**src/rtl/mc_pkg.sv**
```systemverilog
// Shared encodings for the multicycle ARM control unit: FSM states, ALU opcodes,
// data-processing cmd values and datapath mux selects.
package mc_pkg;

    typedef enum logic [3:0] {
        S_FETCH    = 4'd0,
        S_DECODE   = 4'd1,
        S_MEMADR   = 4'd2,
        S_MEMREAD  = 4'd3,
        S_MEMWB    = 4'd4,
        S_MEMWRITE = 4'd5,
        S_EXECUTER = 4'd6,
        S_EXECUTEI = 4'd7,
        S_ALUWB    = 4'd8,
        S_BRANCH   = 4'd9
    } state_t;

    localparam logic [2:0] ALU_ADD = 3'd0;
    localparam logic [2:0] ALU_SUB = 3'd1;
    localparam logic [2:0] ALU_AND = 3'd2;
    localparam logic [2:0] ALU_ORR = 3'd3;
    localparam logic [2:0] ALU_EOR = 3'd4;
    localparam logic [2:0] ALU_SLT = 3'd5;

    localparam logic [3:0] CMD_AND = 4'b0000;
    localparam logic [3:0] CMD_EOR = 4'b0001;
    localparam logic [3:0] CMD_SUB = 4'b0010;
    localparam logic [3:0] CMD_ADD = 4'b0100;
    localparam logic [3:0] CMD_CMP = 4'b1010;
    localparam logic [3:0] CMD_ORR = 4'b1100;

    localparam logic [1:0] RES_ALUOUT    = 2'b00;
    localparam logic [1:0] RES_DATA      = 2'b01;
    localparam logic [1:0] RES_ALURESULT = 2'b10;

    localparam logic [1:0] SRCB_RM   = 2'b00;
    localparam logic [1:0] SRCB_IMM  = 2'b01;
    localparam logic [1:0] SRCB_FOUR = 2'b10;

    localparam logic [1:0] OP_DP  = 2'b00;
    localparam logic [1:0] OP_MEM = 2'b01;
    localparam logic [1:0] OP_BR  = 2'b10;

endpackage

```
**src/rtl/mc_alu_decoder.sv**
```systemverilog
// Purpose: data-processing cmd/S -> ALUControl, FlagW, NoWrite, illegal-cmd flag.
// Latency: purely combinational, zero cycles.
// Backpressure: none; consumer samples only in the EXECUTE/ALUWB states.
module mc_alu_decoder
    import mc_pkg::*;
#(
    parameter int ALUCTRL_W = 3,
    parameter bit EN_SLT    = 1'b1,
    parameter bit EN_EOR    = 1'b1
) (
    input  logic [3:0]           cmd,
    input  logic                 s,
    output logic [ALUCTRL_W-1:0] alu_ctrl,
    output logic [1:0]           flag_w,
    output logic                 no_write,
    output logic                 illegal_cmd
);

    localparam bit WIDE   = (ALUCTRL_W >= 3);
    localparam bit EOR_OK = EN_EOR && WIDE;

    logic [2:0] op_sel;

    always_comb begin
        op_sel      = ALU_ADD;
        flag_w      = 2'b00;
        no_write    = 1'b0;
        illegal_cmd = 1'b0;
        case (cmd)
            CMD_ADD: begin
                op_sel = ALU_ADD;
                flag_w = {s, s};
            end
            CMD_SUB: begin
                op_sel = ALU_SUB;
                flag_w = {s, s};
            end
            CMD_AND: begin
                op_sel = ALU_AND;
                flag_w = {s, 1'b0};
            end
            CMD_ORR: begin
                op_sel = ALU_ORR;
                flag_w = {s, 1'b0};
            end
            CMD_EOR: begin
                if (EOR_OK) begin
                    op_sel = ALU_EOR;
                    flag_w = {s, 1'b0};
                end else begin
                    illegal_cmd = 1'b1;
                end
            end
            CMD_CMP: begin
                // S=0 is reused as SLT when enabled; otherwise it behaves as a plain compare
                if (!s && EN_SLT) begin
                    if (WIDE) op_sel = ALU_SLT;
                    else      illegal_cmd = 1'b1;
                end else begin
                    op_sel   = ALU_SUB;
                    flag_w   = 2'b11;
                    no_write = 1'b1;
                end
            end
            default: illegal_cmd = 1'b1;
        endcase
    end

    assign alu_ctrl = op_sel[ALUCTRL_W-1:0];

endmodule

```
**src/rtl/multicycle_ctrl.sv**
```systemverilog
// Purpose: multicycle ARM control FSM (FETCH..WRITEBACK) with parametrised ALU decode.
// Latency: B 3, DP 4, STR 4, LDR 5 cycles; one idle cycle after reset release.
// Backpressure: Stall holds FETCH/MEMREAD/MEMWRITE and masks IRWrite/PCWrite/MemW.
module multicycle_ctrl
    import mc_pkg::*;
#(
    parameter int ALUCTRL_W = 3,
    parameter bit EN_SLT    = 1'b1,
    parameter bit EN_EOR    = 1'b1
) (
    input  logic                 clk,
    input  logic                 reset,
    input  logic [1:0]           Op,
    input  logic [5:0]           Funct,
    input  logic [3:0]           Rd,
    input  logic                 Stall,
    output logic                 PCWrite,
    output logic                 AdrSrc,
    output logic                 IRWrite,
    output logic                 MemW,
    output logic                 RegW,
    output logic [1:0]           ResultSrc,
    output logic                 ALUSrcA,
    output logic [1:0]           ALUSrcB,
    output logic [1:0]           ImmSrc,
    output logic [1:0]           RegSrc,
    output logic [ALUCTRL_W-1:0] ALUControl,
    output logic [1:0]           FlagW,
    output logic                 NoWrite,
    output logic                 Branch,
    output logic                 InstrDone,
    output logic                 Illegal
);

    state_t state_q, state_d;
    logic   run_q;
    logic   illegal_q;
    logic   set_illegal;

    logic [ALUCTRL_W-1:0] dec_alu;
    logic [1:0]           dec_flag_w;
    logic                 dec_no_write;
    logic                 dec_illegal;

    mc_alu_decoder #(
        .ALUCTRL_W (ALUCTRL_W),
        .EN_SLT    (EN_SLT),
        .EN_EOR    (EN_EOR)
    ) u_alu_dec (
        .cmd         (Funct[4:1]),
        .s           (Funct[0]),
        .alu_ctrl    (dec_alu),
        .flag_w      (dec_flag_w),
        .no_write    (dec_no_write),
        .illegal_cmd (dec_illegal)
    );

    always_ff @(posedge clk or negedge reset) begin
        if (!reset) begin
            state_q   <= S_FETCH;
            run_q     <= 1'b0;
            illegal_q <= 1'b0;
        end else begin
            state_q <= state_d;
            run_q   <= 1'b1;
            if (set_illegal) illegal_q <= 1'b1;
        end
    end

    always_comb begin
        state_d     = state_q;
        set_illegal = 1'b0;
        PCWrite     = 1'b0;
        AdrSrc      = 1'b0;
        IRWrite     = 1'b0;
        MemW        = 1'b0;
        RegW        = 1'b0;
        ResultSrc   = RES_ALUOUT;
        ALUSrcA     = 1'b0;
        ALUSrcB     = SRCB_RM;
        ALUControl  = ALUCTRL_W'(ALU_ADD);
        FlagW       = 2'b00;
        NoWrite     = 1'b0;
        Branch      = 1'b0;
        InstrDone   = 1'b0;

        case (state_q)
            S_FETCH: begin
                IRWrite   = 1'b1;
                PCWrite   = 1'b1;
                ALUSrcA   = 1'b1;
                ALUSrcB   = SRCB_FOUR;
                ResultSrc = RES_ALURESULT;
                if (!Stall) state_d = S_DECODE;
            end
            S_DECODE: begin
                ALUSrcA = 1'b1;
                ALUSrcB = SRCB_FOUR;
                case (Op)
                    OP_MEM:  state_d = S_MEMADR;
                    OP_DP:   state_d = Funct[5] ? S_EXECUTEI : S_EXECUTER;
                    OP_BR:   state_d = S_BRANCH;
                    default: begin
                        state_d     = S_FETCH;
                        set_illegal = 1'b1;
                        InstrDone   = 1'b1;
                    end
                endcase
            end
            S_MEMADR: begin
                ALUSrcB    = SRCB_IMM;
                ALUControl = Funct[3] ? ALUCTRL_W'(ALU_ADD) : ALUCTRL_W'(ALU_SUB);
                state_d    = Funct[0] ? S_MEMREAD : S_MEMWRITE;
            end
            S_MEMREAD: begin
                AdrSrc = 1'b1;
                if (!Stall) state_d = S_MEMWB;
            end
            S_MEMWB: begin
                ResultSrc = RES_DATA;
                RegW      = 1'b1;
                InstrDone = 1'b1;
                state_d   = S_FETCH;
            end
            S_MEMWRITE: begin
                AdrSrc    = 1'b1;
                MemW      = 1'b1;
                InstrDone = 1'b1;
                if (!Stall) state_d = S_FETCH;
            end
            S_EXECUTER, S_EXECUTEI: begin
                ALUSrcB     = (state_q == S_EXECUTEI) ? SRCB_IMM : SRCB_RM;
                ALUControl  = dec_alu;
                FlagW       = dec_flag_w;
                NoWrite     = dec_no_write;
                set_illegal = dec_illegal;
                state_d     = S_ALUWB;
            end
            S_ALUWB: begin
                RegW      = !dec_no_write && !dec_illegal;
                InstrDone = 1'b1;
                state_d   = S_FETCH;
            end
            S_BRANCH: begin
                ALUSrcB   = SRCB_IMM;
                ResultSrc = RES_ALURESULT;
                Branch    = 1'b1;
                InstrDone = 1'b1;
                state_d   = S_FETCH;
            end
            default: state_d = S_FETCH;
        endcase

        // a register write to R15 is a jump, so the PC must load as well
        if (RegW && (Rd == 4'd15)) PCWrite = 1'b1;

        // stalled cycles repeat, so nothing that commits may fire until memory is ready
        if (Stall && (state_q == S_FETCH || state_q == S_MEMREAD || state_q == S_MEMWRITE)) begin
            IRWrite   = 1'b0;
            PCWrite   = 1'b0;
            MemW      = 1'b0;
            InstrDone = 1'b0;
        end

        // run_q clears asynchronously, so this also drops strobes the moment reset asserts
        if (!run_q) begin
            state_d     = S_FETCH;
            set_illegal = 1'b0;
            PCWrite     = 1'b0;
            IRWrite     = 1'b0;
            MemW        = 1'b0;
            RegW        = 1'b0;
            FlagW       = 2'b00;
            NoWrite     = 1'b0;
            Branch      = 1'b0;
            InstrDone   = 1'b0;
        end
    end

    assign ImmSrc  = Op;
    assign RegSrc  = {Op == OP_MEM, Op == OP_BR};
    assign Illegal = illegal_q;

endmodule

```
**config.mk**
```make
export PLATFORM = asap7
export DESIGN_NAME = multicycle_ctrl
export DESIGN_NICKNAME = d
export VERILOG_FILES = /design/src/rtl/mc_pkg.sv /design/src/rtl/mc_alu_decoder.sv /design/src/rtl/multicycle_ctrl.sv
export SDC_FILE = /design/constraint.sdc
export NUM_CORES = 1
export LEC_CHECK = 0
export ABC_CLOCK_PERIOD_IN_PS = 205
export BUFFER_PORTS_ARGS = -buffer_cell BUFx2_ASAP7_75t_R
export CAP_MARGIN = 10
export CORE_AREA = 1 1 6.3 6.5
export CORNER = TC
export DETAILED_ROUTE_END_ITERATION = 10
export DIE_AREA = 0 0 7.3 7.5
export PLACE_DENSITY_LB_ADDON = 0.08
export SYNTH_ARGS = -nofsm -noshare
export SYNTH_HDL_FRONTEND = slang
export SYNTH_SLANG_ARGS = --single-unit
```
**constraint.sdc**
```tcl
# times in ps, capacitances in fF
create_clock -name clk -period 205 [get_ports clk]
set_input_delay 0 -clock clk [delete_from_list [all_inputs] [get_ports clk]]
set_output_delay 0 -clock clk [all_outputs]
set_load 3 [all_outputs]
```
---- Word level (Yosys, flattened, before mapping) ----
Index checks and enable logic that the tools add are counted.
storage, ports and cells
  register bits after elaboration ......... 6
  input bits .............................. 15
operators by class
  mux-type cells .......................... 45
  reduce and logical (&&, ||, !) cells .... 20
  equality and inequality tests ........... 20
operator list
  kind                  number
  $mux W1               26
  $pmux W4 S6           1
  $eq A4 B3 Y1 const B  5
  $eq A4 B4 Y1 const B  5
  $mux W4               4
  $pmux W3 S5           1
  $eq A4 B2 Y1 const B  3
  $pmux W2 S3           2
  $pmux W4 S3           1
  $reduce_or A2 Y1      6
  $ne A3 B3 Y1 const B  3
  $eq A4 B1 Y1 const B  2
  $logic_not A4 Y1      2
  $mux W2               3
  $mux W3               2
  $pmux W1 S2           3
  $pmux W3 S2           1
  $reduce_or A3 Y1      2
  $reduce_or A6 Y1      1
  $pmux W2 S2           1
  $reduce_or A4 Y1      1
  $logic_and A1 B1 Y1   3
  $reduce_and A3 Y1     1
  $eq A2 B1 Y1 const B  1
  4 further kinds       5

---- Depth between registers and ports, before layout ----
Gate-level depths: netlist of run 1.
  word-level depth ........................ 9
  mapped depth ............................ 5
  depth with buffers taken out ............ 4

---- Hierarchy ----
A second synthesis of run 1 with hierarchy kept.
unflattened totals
  cells, all modules ...................... 101
  area, all modules ....................... 11.081 um^2
by module, submodules not included
  module           cells each  times used  area each (um^2)
  multicycle_ctrl  81          1           9.156
  mc_alu_decoder   20          1           1.925

---- Worst setup path after synthesis of run 1 ----
OpenSTA, ideal clock, no wires.
  kind .................................... register to output
  start ................................... reg state_q[1]
  end ..................................... out InstrDone
  buffers on the path ..................... 0
  arrival time ............................ 223.9 ps
  cell stages (with the launch flop) ...... 5
  slack ................................... -18.9 ps
  cells stage by stage .................... DFFASRHQNx1 INVx3 OR5x1 AND2x4 OA211x2
between the ends
  word-level cells in the longest chain between the ends .. 6
  elaborated cells between the ends (all ways) .. 14
  those cells by class .................... 6 x eq/ne; 3 x mux; 5 x reduce/logical
RTL lines
  what                                                                  RTL line                source
  from (decl)                                                           multicycle_ctrl.sv:35   state_t state_q, state_d;
  from (signal assigned)                                                multicycle_ctrl.sv:64   state_q <= state_d;
  parallel branches: the longest is 4 deep, another holds $eq A4 B3 Y1  n/a
  $mux W1 (*)                                                           multicycle_ctrl.sv:158  if (Stall && (state_q == S_FETCH || state_q == S_MEMREAD || state_q == S_MEMWRITE)) begin
  $mux W1 (*)                                                           multicycle_ctrl.sv:166  if (!run_q) begin
  to (decl)                                                             multicycle_ctrl.sv:31   output logic InstrDone,
Every way passes the cells marked *.

---- Final worst setup path of run 1 ----
  start ................................... reg state_q[1]
  end ..................................... out PCWrite
between the ends
  word-level cells in the longest chain between the ends .. 6
  elaborated cells between the ends (all ways) .. 14
  those cells by class .................... 4 x eq/ne; 5 x mux; 5 x reduce/logical
RTL lines
  what                                                       RTL line                                        source
  $eq A4 B4 Y1 (tied with other cells)                       multicycle_ctrl.sv:87                           case (state_q)
  $pmux W1 S2 or $logic_or A1 B1 Y1 (tied branches)          multicycle_ctrl.sv:87, multicycle_ctrl.sv:158
  $logic_and A1 B1 Y1 or $logic_or A1 B1 Y1 (tied branches)  multicycle_ctrl.sv:155, multicycle_ctrl.sv:158
  $mux W1 or $logic_and A1 B1 Y1 (tied branches)             multicycle_ctrl.sv:155, multicycle_ctrl.sv:158
  $mux W1 (*)                                                multicycle_ctrl.sv:158
  $mux W1 (*)                                                multicycle_ctrl.sv:166
  to (decl)                                                  multicycle_ctrl.sv:17                           output logic PCWrite,
Every way passes the cells marked *; elsewhere a longest branch is shown, timed or not.

==> results.md, run 1 <==
* Max Cap Violations at 0
* Count of final hold-check violations at 0
* Total internal power at 193.4 uW
* All-layer global routing usage at 0.07408
* Final Cycle Share at 1.260
* First-pass GRT wire length at 550 um
* Number of routed nets with antenna violations at 0
* Fraction of synthesized cell area taken by the top area cell type at 0.1912
* Num Clock Sinks at 6
* Total number of H-tree levels at 1
* # setup viols final at 23
* Status: finished with violations
* Via count of the first global-routing pass at 1285
* Unrepaired setup endpoints after global routing: yes
* Power density over the cells at between 15000 and 20000 nW/um^2
* Number of warnings issued by yosys at 1
* P&R area growth vs syn at 77.95%
* Minimum clock period at 258.4 ps
* Number of iterations in the first detailed-routing pass at 2
* Worst slew pin tran at roughly 54 ps
* Wire length on M2 at approximately 120 um
* Wire length per cell at 1.545 um
* Dpl cell area at between 15 and 20 sq um
* Routed length on M4 at 34 um
* Final global-route overflow total at 0
* Clock slew at the register clock pins of the worst setup and hold paths at 12 ps
* Total number of vias at about 1300
* Final standard cell utilization of the core at 0.7485
* Register bit count reported by yosys at 6
* Leakage at between 20 and 25 nW
* Number of buffers on the longest clock path at 2
* Worst-Skew Late Latency at between 30 and 40 ps
* Synth top area cells: DFFASRHQNx1_ASAP7_75t_R (19%), AND3x1_ASAP7_75t_R (10%), AND4x1_ASAP7_75t_R (7.7%)
* Placement row count at 20
* Leading cell type by number of instances after synthesis: AND3x1_ASAP7_75t_R
* HPWL after detailed placement at 255 um
* IR Drop Worst-Case VDD at 9736 uV
* WS Path Type: flip-flop to output port
* Final std cell area, no fill at about 21 sq um
* Sequential fraction of the synthesis area at 0.1912
* Violation count after the first detailed-routing iteration at 18
* Combinational share of power at 0.781
* CP max FO at 4
* GPL Wtd Cong at 0.4642
* Violations in the final reports: negative setup slack
* Maximum number of pins on one net before global-route repair at 11
* Average size of a mapped cell at roughly 0.11 sq um
* Path type of the worst min-delay path: primary input to asynchronous set/reset pin
* Maximum operating frequency at 3.871 GHz
* Flop pwr share at 0.139
* Standard cell core area at 28.29 sq um
* Gate Count Post-Synth at 109
* Clock network fraction of design power at 0.081
* Layout cell share with drive strength beyond 1 at 0.5934
* Nature of the critical path endpoint: output port
* Synth top cells by count: AND3x1_ASAP7_75t_R (14), INVx1_ASAP7_75t_R (12), AND4x1_ASAP7_75t_R (9), AO21x1_ASAP7_75t_R (9), BUFx2_ASAP7_75t_R (9)
* M3 wirelength from detailed routing at 173 um
* Num ports at 38
* # diodes at 0
* Startpoint class of the critical path: flip-flop
* Number of inserted filler cells in the final layout at 156
* Residual DRC at 0
* Switching power total at 124.4 uW
* Nets at between 150 and 200
* Clock buffer count from CTS at 3
* Predominant post-synthesis flop cell: DFFASRHQNx1_ASAP7_75t_R
* Cell taking the most area after synthesis: DFFASRHQNx1_ASAP7_75t_R
* Crit path arrival time at 258 ps
* Post-route setup slack at -53.35 ps
* Final max-slew violation count at 0
* Final routed wirelength across all metal layers at 343 um
* Normalized max-slew margin at 0.8313
* Mean number of vias per cell at about 6
* Switching Share at 0.3914
* FFs w/ async S/R, synth at 1.000
* Worst EP required at 205 ps
* Total power at 317.8 uW
* Count of buffers from port buffering at 37
* Width of the chip at 7.300 um
* Hold Worst Slack at 5.443 ps
* Chip height at 7.500 um
* Root Driver: BUFx2_ASAP7_75t_R
* Count of different cell masters after synthesis at 29
* Clock Skew at approximately 1.4 ps
* Die Footprint at 54.75 sq um
* Syn Std Cell Area at between 10 and 15 sq um
* TritonCTS clock tree: done
* Effective utilization at floorplan at 0.4206
through the flow:
| step | TNS [ps] | instances | setup WS [ps] |
|---|---|---|---|
| after floorplan | -78.13 | 115 | -18.51 |
| after global placement | -154.6 | 202 | -17.57 |
| after detailed placement | -168.2 | 202 | -18.19 |
| after CTS | -624.1 | 219 | -46.49 |
| after global routing | -832.8 | 222 | -59.93 |
| final | -690.7 | 222 | -53.35 |
cell families (layout without fill, tap and decap cells):
kind of cell | count (synthesis) | count (layout) | share of synthesized area
buffers and inverters | 22 | 89 | 0.1054
DFF | 6 | 6 | 0.1912
other | 1 | 7 | 0.003676
xor gates and xnor gates | 4 | 4 | 0.05392
and+or+nand+nor | 52 | 52 | 0.4130
AOI/OAI and AO/OA | 24 | 24 | 0.2328
metal layers:
| layer | track usage | share of wire | vias up |
|---|---|---|---|
| M1 | - | - | 527 |
| M2 | 0.1699 | 0.36 | 684 |
| M3 | 0.1446 | 0.50 | 85 |
| M4 | 0.02534 | 0.099 | 18 |
| M5 | 0.02207 | 0.038 | 0 |
| M6 | 0 | 0 | 0 |
| M7 | 0 | 0 | - |
critical path, stage by stage, from the launching register on:
cell and delay [ps]:
DFFASRHQNx1_ASAP7_75t_R 75, INVx3_ASAP7_75t_R 15, OR5x1_ASAP7_75t_R 51, BUFx3_ASAP7_75t_R 24, AND3x1_ASAP7_75t_R 16, AO21x2_ASAP7_75t_R 24, BUFx6f_ASAP7_75t_R 18
repair_timing:
item / 4_1_cts / 5_1_grt
hold buffers: 3 / 0
hold endpoints to repair: 6 / 0
cloned: 1 / 0
setup buffers: 10 / 4
endpoints found under the setup margin: 23 / 23
resized for setup: 35 / 22
pin swaps: 20 / 13
worst paths after layout:
path / from / endpoint / slack [ps] / cells past startpoint
setup reg to reg: state_q[1]$_DFFE_PN0P_ / state_q[1]$_DFFE_PN0P_ / -52 / 7
max in group asynchronous: reset / Illegal$_DFFE_PN0P_ / 184 / 4
setup / recovery: state_q[1]$_DFFE_PN0P_ / PCWrite / -53 / 6
hold reg to reg: run_q$_DFF_PN0_ / state_q[1]$_DFFE_PN0P_ / 75 / 2
min in group clk: Op[0] / Illegal$_DFFE_PN0P_ / 18 / 3
hold / removal: reset / state_q[2]$_DFFE_PN0P_ / 5 / 4
state kept, by name (all words and copies together) (netlist names):
register,flops
state_q,4
run_q,1
Illegal,1
placed cells by master, fill, tap and decap left out, drive strengths merged:
| cell | count |
|---|---|
| BUF | 76 |
| AND3 | 14 |
| INV | 13 |
| AND4 | 9 |
| AO21 | 9 |
| AND2 | 9 |
| TIEHI | 7 |
| DFFASRHQN | 6 |
| OR3 | 6 |
| OA211 | 5 |
| NOR2 | 5 |
| OA21 | 3 |
| NAND2 | 3 |
| XOR2 | 2 |
| XNOR2 | 2 |
| AND5 | 2 |
| AO22 | 1 |
| OR5 | 1 |
| AO211 | 1 |
| AOI22 | 1 |
| AOI221 | 1 |
| OR4 | 1 |
| AOI21 | 1 |
| NAND3 | 1 |
| OAI21 | 1 |
| OR2 | 1 |
| OAI22 | 1 |
final cells by class:
cell class | count | area, sq um | area share
clock buffer | 3 | 0.2187 | 0.01033
inverter | 13 | 0.6269 | 0.02961
multi-input combinational | 80 | 9.346 | 0.4415
sequential | 6 | 2.274 | 0.1074
tap | 40 | 1.166 | 0.05510
tie | 7 | 0.3062 | 0.01446
timing repair buffer | 73 | 7.232 | 0.3416
power by group through the flow:
stage | combinational (mW) | sequential, mW | clock, mW
final | 0.248 | 0.0441 | 0.0256
after CTS | 0.233 | 0.0438 | 0.0257
after global placement | 0.175 | 0.0440 | 0
after global routing | 0.257 | 0.0445 | 0.0277
after detailed placement | 0.177 | 0.0441 | 0
after floorplan | 0.119 | 0.0451 | 0
No activity file was read; power rests on OpenSTA's default activity.
==> run 2, diff against run 1 <==
--- a/config.mk
+++ b/config.mk
@@ -5,13 +5,14 @@
 export SDC_FILE = /design/constraint.sdc
 export NUM_CORES = 1
 export LEC_CHECK = 0
+export ABC_AREA = 1
 export ABC_CLOCK_PERIOD_IN_PS = 205
 export BUFFER_PORTS_ARGS = -buffer_cell BUFx2_ASAP7_75t_R
 export CAP_MARGIN = 10
-export CORE_AREA = 1 1 6.3 6.5
+export CORE_AREA = 1 1 6.4 6.6
 export CORNER = TC
 export DETAILED_ROUTE_END_ITERATION = 10
-export DIE_AREA = 0 0 7.3 7.5
+export DIE_AREA = 0 0 7.4 7.6
 export PLACE_DENSITY_LB_ADDON = 0.08
 export SYNTH_ARGS = -nofsm -noshare
 export SYNTH_HDL_FRONTEND = slang
==> run 2 against run 1 <==
Compared with the run above: clock skew is 0.055 ps higher; synthesized cell count is 7.3% higher; register-to-register slack better by 12 ps; first-iteration DRC count is 39% lower; non-clock buffer count is 5 higher; fmax is 1.4% higher; power is 6.2% lower; flip-flop and latch count stayed put; the flow still finishes with violations (negative setup slack); via count is 7.6% lower; design area is 4.2% higher.
==> results.md, run 2 <==
* Nature of the critical path endpoint: output port
* Effective utilization at floorplan at 0.4303
* Mean number of vias per cell at slightly above 5
* Num ports at 38
* Status: finished with violations
* Via count of the first global-routing pass at about 1200
* Max reg flops at 4
* Unrepaired setup endpoints after global routing: yes
* Register containing the most flip-flops in the final layout: state_q
* Worst-Skew Late Latency at 35 ps
* Leading cell type by number of instances after synthesis: NOR2x1_ASAP7_75t_R
* Most frequent standard cell in the layout excluding fill and tap cells: BUFx3_ASAP7_75t_R
* Width of the chip at 7.400 um
* CP peak stage delay at 78 ps
* Number of iterations in the first detailed-routing pass at 4
* Total number of vias at 1214
* Layout cell share with drive strength beyond 1 at 0.5980
* Predominant post-synthesis flop cell: DFFASRHQNx1_ASAP7_75t_R
* Synth top area cells: DFFASRHQNx1_ASAP7_75t_R (18%), NOR2x1_ASAP7_75t_R (13%), NAND2x1_ASAP7_75t_R (13%)
* Number of buffer and inverter instances along the worst setup path at 2
* Number of buffers on the longest clock path at 2
* Worst EP required at 205 ps
* Residual DRC at 0
* Nets at 216
* First-pass GRT wire length at 514 um
* Cell taking the most area after synthesis: DFFASRHQNx1_ASAP7_75t_R
* Max Cap Violations at 0
* IR Drop Worst-Case VDD at 8537 uV
* Hold Worst Slack at about 6.0 ps
* Flop2flop setup slack at -40 ps
* Leakage at approximately 26 nW
* Synth top cells by count: NOR2x1_ASAP7_75t_R (19), INVx1_ASAP7_75t_R (18), NAND2x1_ASAP7_75t_R (18)
* HPWL after detailed placement at 254.2 um
* Total power at approximately 300 uW
* Placement row count at 20
* Minimum clock period at 254.8 ps
* Startpoint class of the critical path: flip-flop
* Clock buffer count from CTS at 3
* Maximum operating frequency at about 4 GHz
* Count of different cell masters after synthesis at 23
* Violations in the final reports: negative setup slack
* Routed length on M4 at 33 um
* Final Cycle Share at 1.243
* Wire length per cell at approximately 1.3 um
* TritonCTS clock tree: done
* Path type of the worst min-delay path: primary input to asynchronous set/reset pin
* Cell at the slowest stage of the critical path: DFFASRHQNx1_ASAP7_75t_R
* All-layer global routing usage at 0.07056
* Root Driver: BUFx2_ASAP7_75t_R
* Fraction of synthesized cell area taken by the top area cell type at 0.1831
* Chip height at 7.600 um
* Syn Std Cell Area at 12.42 sq um
* Final global-route overflow total at 0
* Average size of a mapped cell at 0.1062 sq um
* Post-route setup slack at -49.82 ps
* Power density over the cells at roughly 14000 nW/um^2
* Worst slew pin tran at 57.23 ps
* Total number of H-tree levels at 1
* Gate Count Post-Synth at approximately 120
* Clock Skew at 1.466 ps
* Number of routed nets with antenna violations at 0
* Standard cell core area at 28.87 sq um
* Final standard cell utilization of the core at 0.7641
* Clock slew at the register clock pins of the worst setup and hold paths at 12 ps
* Cells traversed along the worst timing path: INVx2 > NAND2x2 > NOR2x1 > NOR2x1 > AOI21x1 > NOR2x1 > OA21x2 > BUFx6f
* Num Clock Sinks at 6
* WS Path Type: flip-flop to output port
* Critical Path Most Common Cell: NOR2x1_ASAP7_75t_R
* Wire length on M2 at 110 um
* Cell family with most CP delay: flip-flops
* M3 wirelength from detailed routing at approximately 160 um
* Commonest cells after routing, fill and taps aside: BUFx3_ASAP7_75t_R (36), BUFx2_ASAP7_75t_R (25), BUFx6f_ASAP7_75t_R (20), INVx1_ASAP7_75t_R (15), NOR2x1_ASAP7_75t_R (15)
* Normalized max-slew margin at 0.8212
* Final routed wirelength across all metal layers at approximately 320 um
* Die Footprint at 56.24 sq um
* Count of final hold-check violations at 0
* Number of inserted filler cells in the final layout at 161
* # diodes at 0
* # setup viols final at 23
* Register bit count reported by yosys at 6
* Violation count after the first detailed-routing iteration at 11
* Count of buffers from port buffering at 37
* P&R area growth vs syn at 77.58%
* Sequential fraction of the synthesis area at 0.1831
* GPL Wtd Cong at 0.5143
* FFs w/ async S/R, synth at 1.000
* Highest metal layer with signal wires: M5
* Number of warnings issued by yosys at 1
* CP max FO at 5
* Crit path arrival time at approximately 250 ps
* Final max-slew violation count at 0
* Maximum number of pins on one net before global-route repair at 7
-- run 2: cell count changes in the layout (fill, tap and decap cells not counted), moves of 3 or more --
cell and delta:
NAND2x2_ASAP7_75t_R +10, NOR2x1_ASAP7_75t_R +10, NAND2x1_ASAP7_75t_R +9, NOR2x2_ASAP7_75t_R +8, AND4x1_ASAP7_75t_R -7, AND3x1_ASAP7_75t_R -6
OR3x1_ASAP7_75t_R -6, AOI21x1_ASAP7_75t_R +5, BUFx3_ASAP7_75t_R +5, OA211x2_ASAP7_75t_R -5, INVx1_ASAP7_75t_R +4, INVx2_ASAP7_75t_R +3
-- run 2: power by group --
group	leakage, nW	internal, mW	total, mW	switching, mW
Combinational	24.5	0.120	0.234	0.114
Clock	0.205	0.0148	0.0263	0.0115
Sequential	0.981	0.0333	0.0381	0.00475
-- run 2: worst reg2reg max path, delay by kind of cell, from the launching register on --
family | cells | stage delay (ps)
flops | 1 | 78
compound gates | 2 | 38
buf+inv | 2 | 56
simple gates | 4 | 55
-- run 2: kinds of logic after synthesis --
kind of cell / count (synthesis) / synth area share
AND/OR/NAND/NOR: 62 / 0.4871
other: 1 / 0.003521
flip-flops: 6 / 0.1831
AO/OA/AOI/OAI: 23 / 0.2019
buffers and inverters: 25 / 0.1244
-- run 2: cell type report --
cell class / instances / area [sq um] / share of cell area
tap: 40 / 1.166 / 0.05288
timing repair buffer: 78 / 7.669 / 0.3477
multi-input combinational: 85 / 9.375 / 0.4250
inverter: 20 / 1.050 / 0.04759
clock buffer: 3 / 0.2187 / 0.009914
sequential: 6 / 2.274 / 0.1031
tie: 7 / 0.3062 / 0.01388
-- run 2: final timing paths --
path	from	cells past startpoint	to
max	state_q[0]$_DFFE_PN0P_	8	InstrDone
min in group clk	Funct[0]	4	state_q[1]$_DFFE_PN0P_
min	reset	4	state_q[3]$_DFFE_PN0P_
min reg2reg	Illegal$_DFFE_PN0P_	3	Illegal$_DFFE_PN0P_
max in group asynchronous	reset	4	state_q[0]$_DFFE_PN0P_
max reg2reg	state_q[0]$_DFFE_PN0P_	8	state_q[1]$_DFFE_PN0P_
-- run 2: routing by layer --
layer,vias to the layer above,global-route usage
M6,0,0
M7,-,0
M3,62,0.1451
M1,519,-
M4,16,0.03735
M2,617,0.1440
M5,0,0.01794
-- run 2: what timing repair did --
| action | in CTS | in global routing |
|---|---|---|
| setup buffers | 8 | 10 |
| setup endpoints to repair | 22 | 22 |
| pin swaps | 19 | 11 |
| resized for setup | 42 | 16 |
| hold buffers | 3 | 0 |
| endpoints found under the hold margin | 6 | 0 |
-- run 2: per-stage QoR --
stage,TNS [ps],instances,setup WS [ps],area [sq um]
final,-668.5,239,-49.82,22.06
after global routing,-870.5,239,-57.40,22.06
after global placement,-219.6,217,-32.54,18.09
after floorplan,-115.2,123,-26.82,12.74
after CTS,-714.8,230,-50.73,20.65
after detailed placement,-264.0,217,-36.56,18.09
==> run 3, diff against run 2 <==
--- a/config.mk
+++ b/config.mk
@@ -6,13 +6,13 @@
 export NUM_CORES = 1
 export LEC_CHECK = 0
 export ABC_AREA = 1
-export ABC_CLOCK_PERIOD_IN_PS = 205
+export ABC_CLOCK_PERIOD_IN_PS = 280
 export BUFFER_PORTS_ARGS = -buffer_cell BUFx2_ASAP7_75t_R
 export CAP_MARGIN = 10
-export CORE_AREA = 1 1 6.4 6.6
+export CORE_AREA = 1 1 5.9 6.6
 export CORNER = TC
 export DETAILED_ROUTE_END_ITERATION = 10
-export DIE_AREA = 0 0 7.4 7.6
+export DIE_AREA = 0 0 6.9 7.6
 export PLACE_DENSITY_LB_ADDON = 0.08
 export SYNTH_ARGS = -nofsm -noshare
 export SYNTH_HDL_FRONTEND = slang
==> constraint.sdc (replaced) <==
# times in ps, capacitances in fF
create_clock -name clk -period 280 [get_ports clk]
set_input_delay 0 -clock clk [delete_from_list [all_inputs] [get_ports clk]]
set_output_delay 0 -clock clk [all_outputs]
set_load 3 [all_outputs]
==> run 3 against run 2 <==
Compared with the run above: the flow now finishes without violations; first-iteration DRC count grew 55%; sequential power is 25% lower; global-route usage decreased by 0.12 points; die area is 6.8% lower; critical endpoint unchanged.
==> results.md, run 3 (synthesized netlist as in run 2, its figures left out) <==
* Max Cap Violations at 0
* Critical Path Most Common Cell: NOR2x1_ASAP7_75t_R
* Nets at between 150 and 200
* Clock buffer count from CTS at 3
* Standard cell core area at 26.24 sq um
* Post-route setup TNS at 0 ps
* Num ports at 38
* Final max-slew violation count at 0
* Chip height at 7.600 um
* Final Cycle Share at 0.9716
* # diodes at 0
* Total power at approximately 160 uW
* Leakage at 15.90 nW
* CP peak stage delay at 81 ps
* GPL Wtd Cong at 0.5153
* All-layer global routing usage at 0.06936
* Final routed wirelength across all metal layers at between 200 and 300 um
* HPWL after detailed placement at 238.2 um
* Hold Worst Slack at roughly 5.4 ps
* Unrepaired setup endpoints after global routing: yes
* Nature of the critical path endpoint: output port
* Count of final hold-check violations at 0
* Routed length on M4 at 30 um
* Width of the chip at 6.900 um
* Number of routed nets with antenna violations at 0
* Mean number of vias per cell at 5.282
* Register containing the most flip-flops in the final layout: state_q
* Total number of vias at 1125
* Wire length on M2 at 97 um
* Residual DRC at 0
* Worst EP required at 280 ps
* Maximum number of pins on one net before global-route repair at 9
* Normalized max-slew margin at 0.7674
* Clock Skew at 1.374 ps
* Number of cells after detailed placement at 199
* # setup viols final at 0
* Path type of the worst min-delay path: primary input to asynchronous set/reset pin
* Root Driver: BUFx2_ASAP7_75t_R
* Most frequent standard cell in the layout excluding fill and tap cells: BUFx2_ASAP7_75t_R
* Minimum clock period at 272.0 ps
* CP max FO at 5
* P&R area growth vs syn at 41.67%
* Count of buffers from port buffering at 37
* Clock slew at the register clock pins of the worst setup and hold paths at between 10 and 15 ps
* Startpoint class of the critical path: flip-flop
* First-pass GRT wire length at around 480 um
* Number of buffers on the longest clock path at 2
* Final standard cell utilization of the core at 0.6706
* Wire length per cell at 1.310 um
* WS Path Type: flip-flop to output port
* Violation count after the first detailed-routing iteration at 17
* Worst-Skew Late Latency at 36 ps
* Max reg flops at 4
* TritonCTS clock tree: done
* Layout cell share with drive strength beyond 1 at 0.4624
* Via count of the first global-routing pass at 1099
* Post-route non-filler standard cell count at 213
* Commonest cells after routing, fill and taps aside: BUFx2_ASAP7_75t_R (43), NOR2x1_ASAP7_75t_R (19), INVx1_ASAP7_75t_R (18), NAND2x1_ASAP7_75t_R (17), BUFx3_ASAP7_75t_R (11)
* Dpl cell area at approximately 16 sq um
* Placement row count at 20
* Final global-route overflow total at 0
* Number of iterations in the first detailed-routing pass at 4
* Crit path arrival time at approximately 270 ps
* IR Drop Worst-Case VDD at between 4000 and 5000 uV
* Status: finished clean
* Num Clock Sinks at 6
* Power density over the cells at ~9000 nW/um^2
* Effective utilization at floorplan at 0.4733
* Total number of H-tree levels at 1
* Worst slew pin tran at 74.42 ps
* Die Footprint at 52.44 sq um
* Pre-CTS setup slack at about 26 ps
* Cell at the slowest stage of the critical path: DFFASRHQNx1_ASAP7_75t_R
* Cells traversed along the worst timing path: NAND2x1 > NOR2x1 > NOR2x1 > AOI21x1 > NOR2x1 > OA21x2 > BUFx2
* Maximum operating frequency at 3.676 GHz
* Final std cell area, no fill at 17.60 sq um
* M3 wirelength from detailed routing at 134 um
* Post-route setup slack at 7.961 ps
run 3: worst paths after layout:
| kind | startpoint | end | slack [ps] | cells past startpoint |
|---|---|---|---|---|
| max | state_q[3]$_DFFE_PN0P_ | InstrDone | 8 | 7 |
| min | reset | state_q[0]$_DFFE_PN0P_ | 5 | 4 |
| max reg2reg | state_q[3]$_DFFE_PN0P_ | state_q[0]$_DFFE_PN0P_ | 41 | 8 |
| min reg2reg | Illegal$_DFFE_PN0P_ | Illegal$_DFFE_PN0P_ | 68 | 3 |
| max in group asynchronous | reset | state_q[1]$_DFFE_PN0P_ | 260 | 4 |
| min in group clk | Stall | state_q[2]$_DFFE_PN0P_ | 13 | 5 |
run 3: area by class of cell:
cell class                 count  area, sq um
inverter                      20       0.9914
multi-input combinational     85        8.617
tie                            7       0.3062
timing repair buffer          52        4.024
tap                           40        1.166
fill                         180        8.646
sequential                     6        2.274
clock buffer                   3       0.2187
run 3: where the power goes:
part	switching, mW	internal (mW)	total (mW)	leakage (nW)
sequential	0.00424	0.0244	0.0286	0.981
clock	0.00887	0.0109	0.0197	0.205
combinational	0.0662	0.0482	0.114	14.7
run 3: metal layers:
layer	vias up	GRT usage	share of wire
M7	-	0	0
M6	0	0	0
M5	0	0.03221	0.061
M4	23	0.02568	0.11
M3	76	0.1452	0.48
M2	559	0.1354	0.35
M1	467	-	-
run 3: worst max-delay path, delay by kind of cell (launching register included):
family | cells | cell delay, ps
and+or+nand+nor | 4 | 94
AOI/OAI and AO/OA | 2 | 37
buffers and inverters | 1 | 23
DFF | 1 | 81
run 3: timing repair:
item,4_1_cts,5_1_grt
hold buffers,3,0
resized for setup,1,0
hold endpoints to repair,6,0
setup endpoints to repair,2,2
setup buffers,5,3
pin swaps,0,0
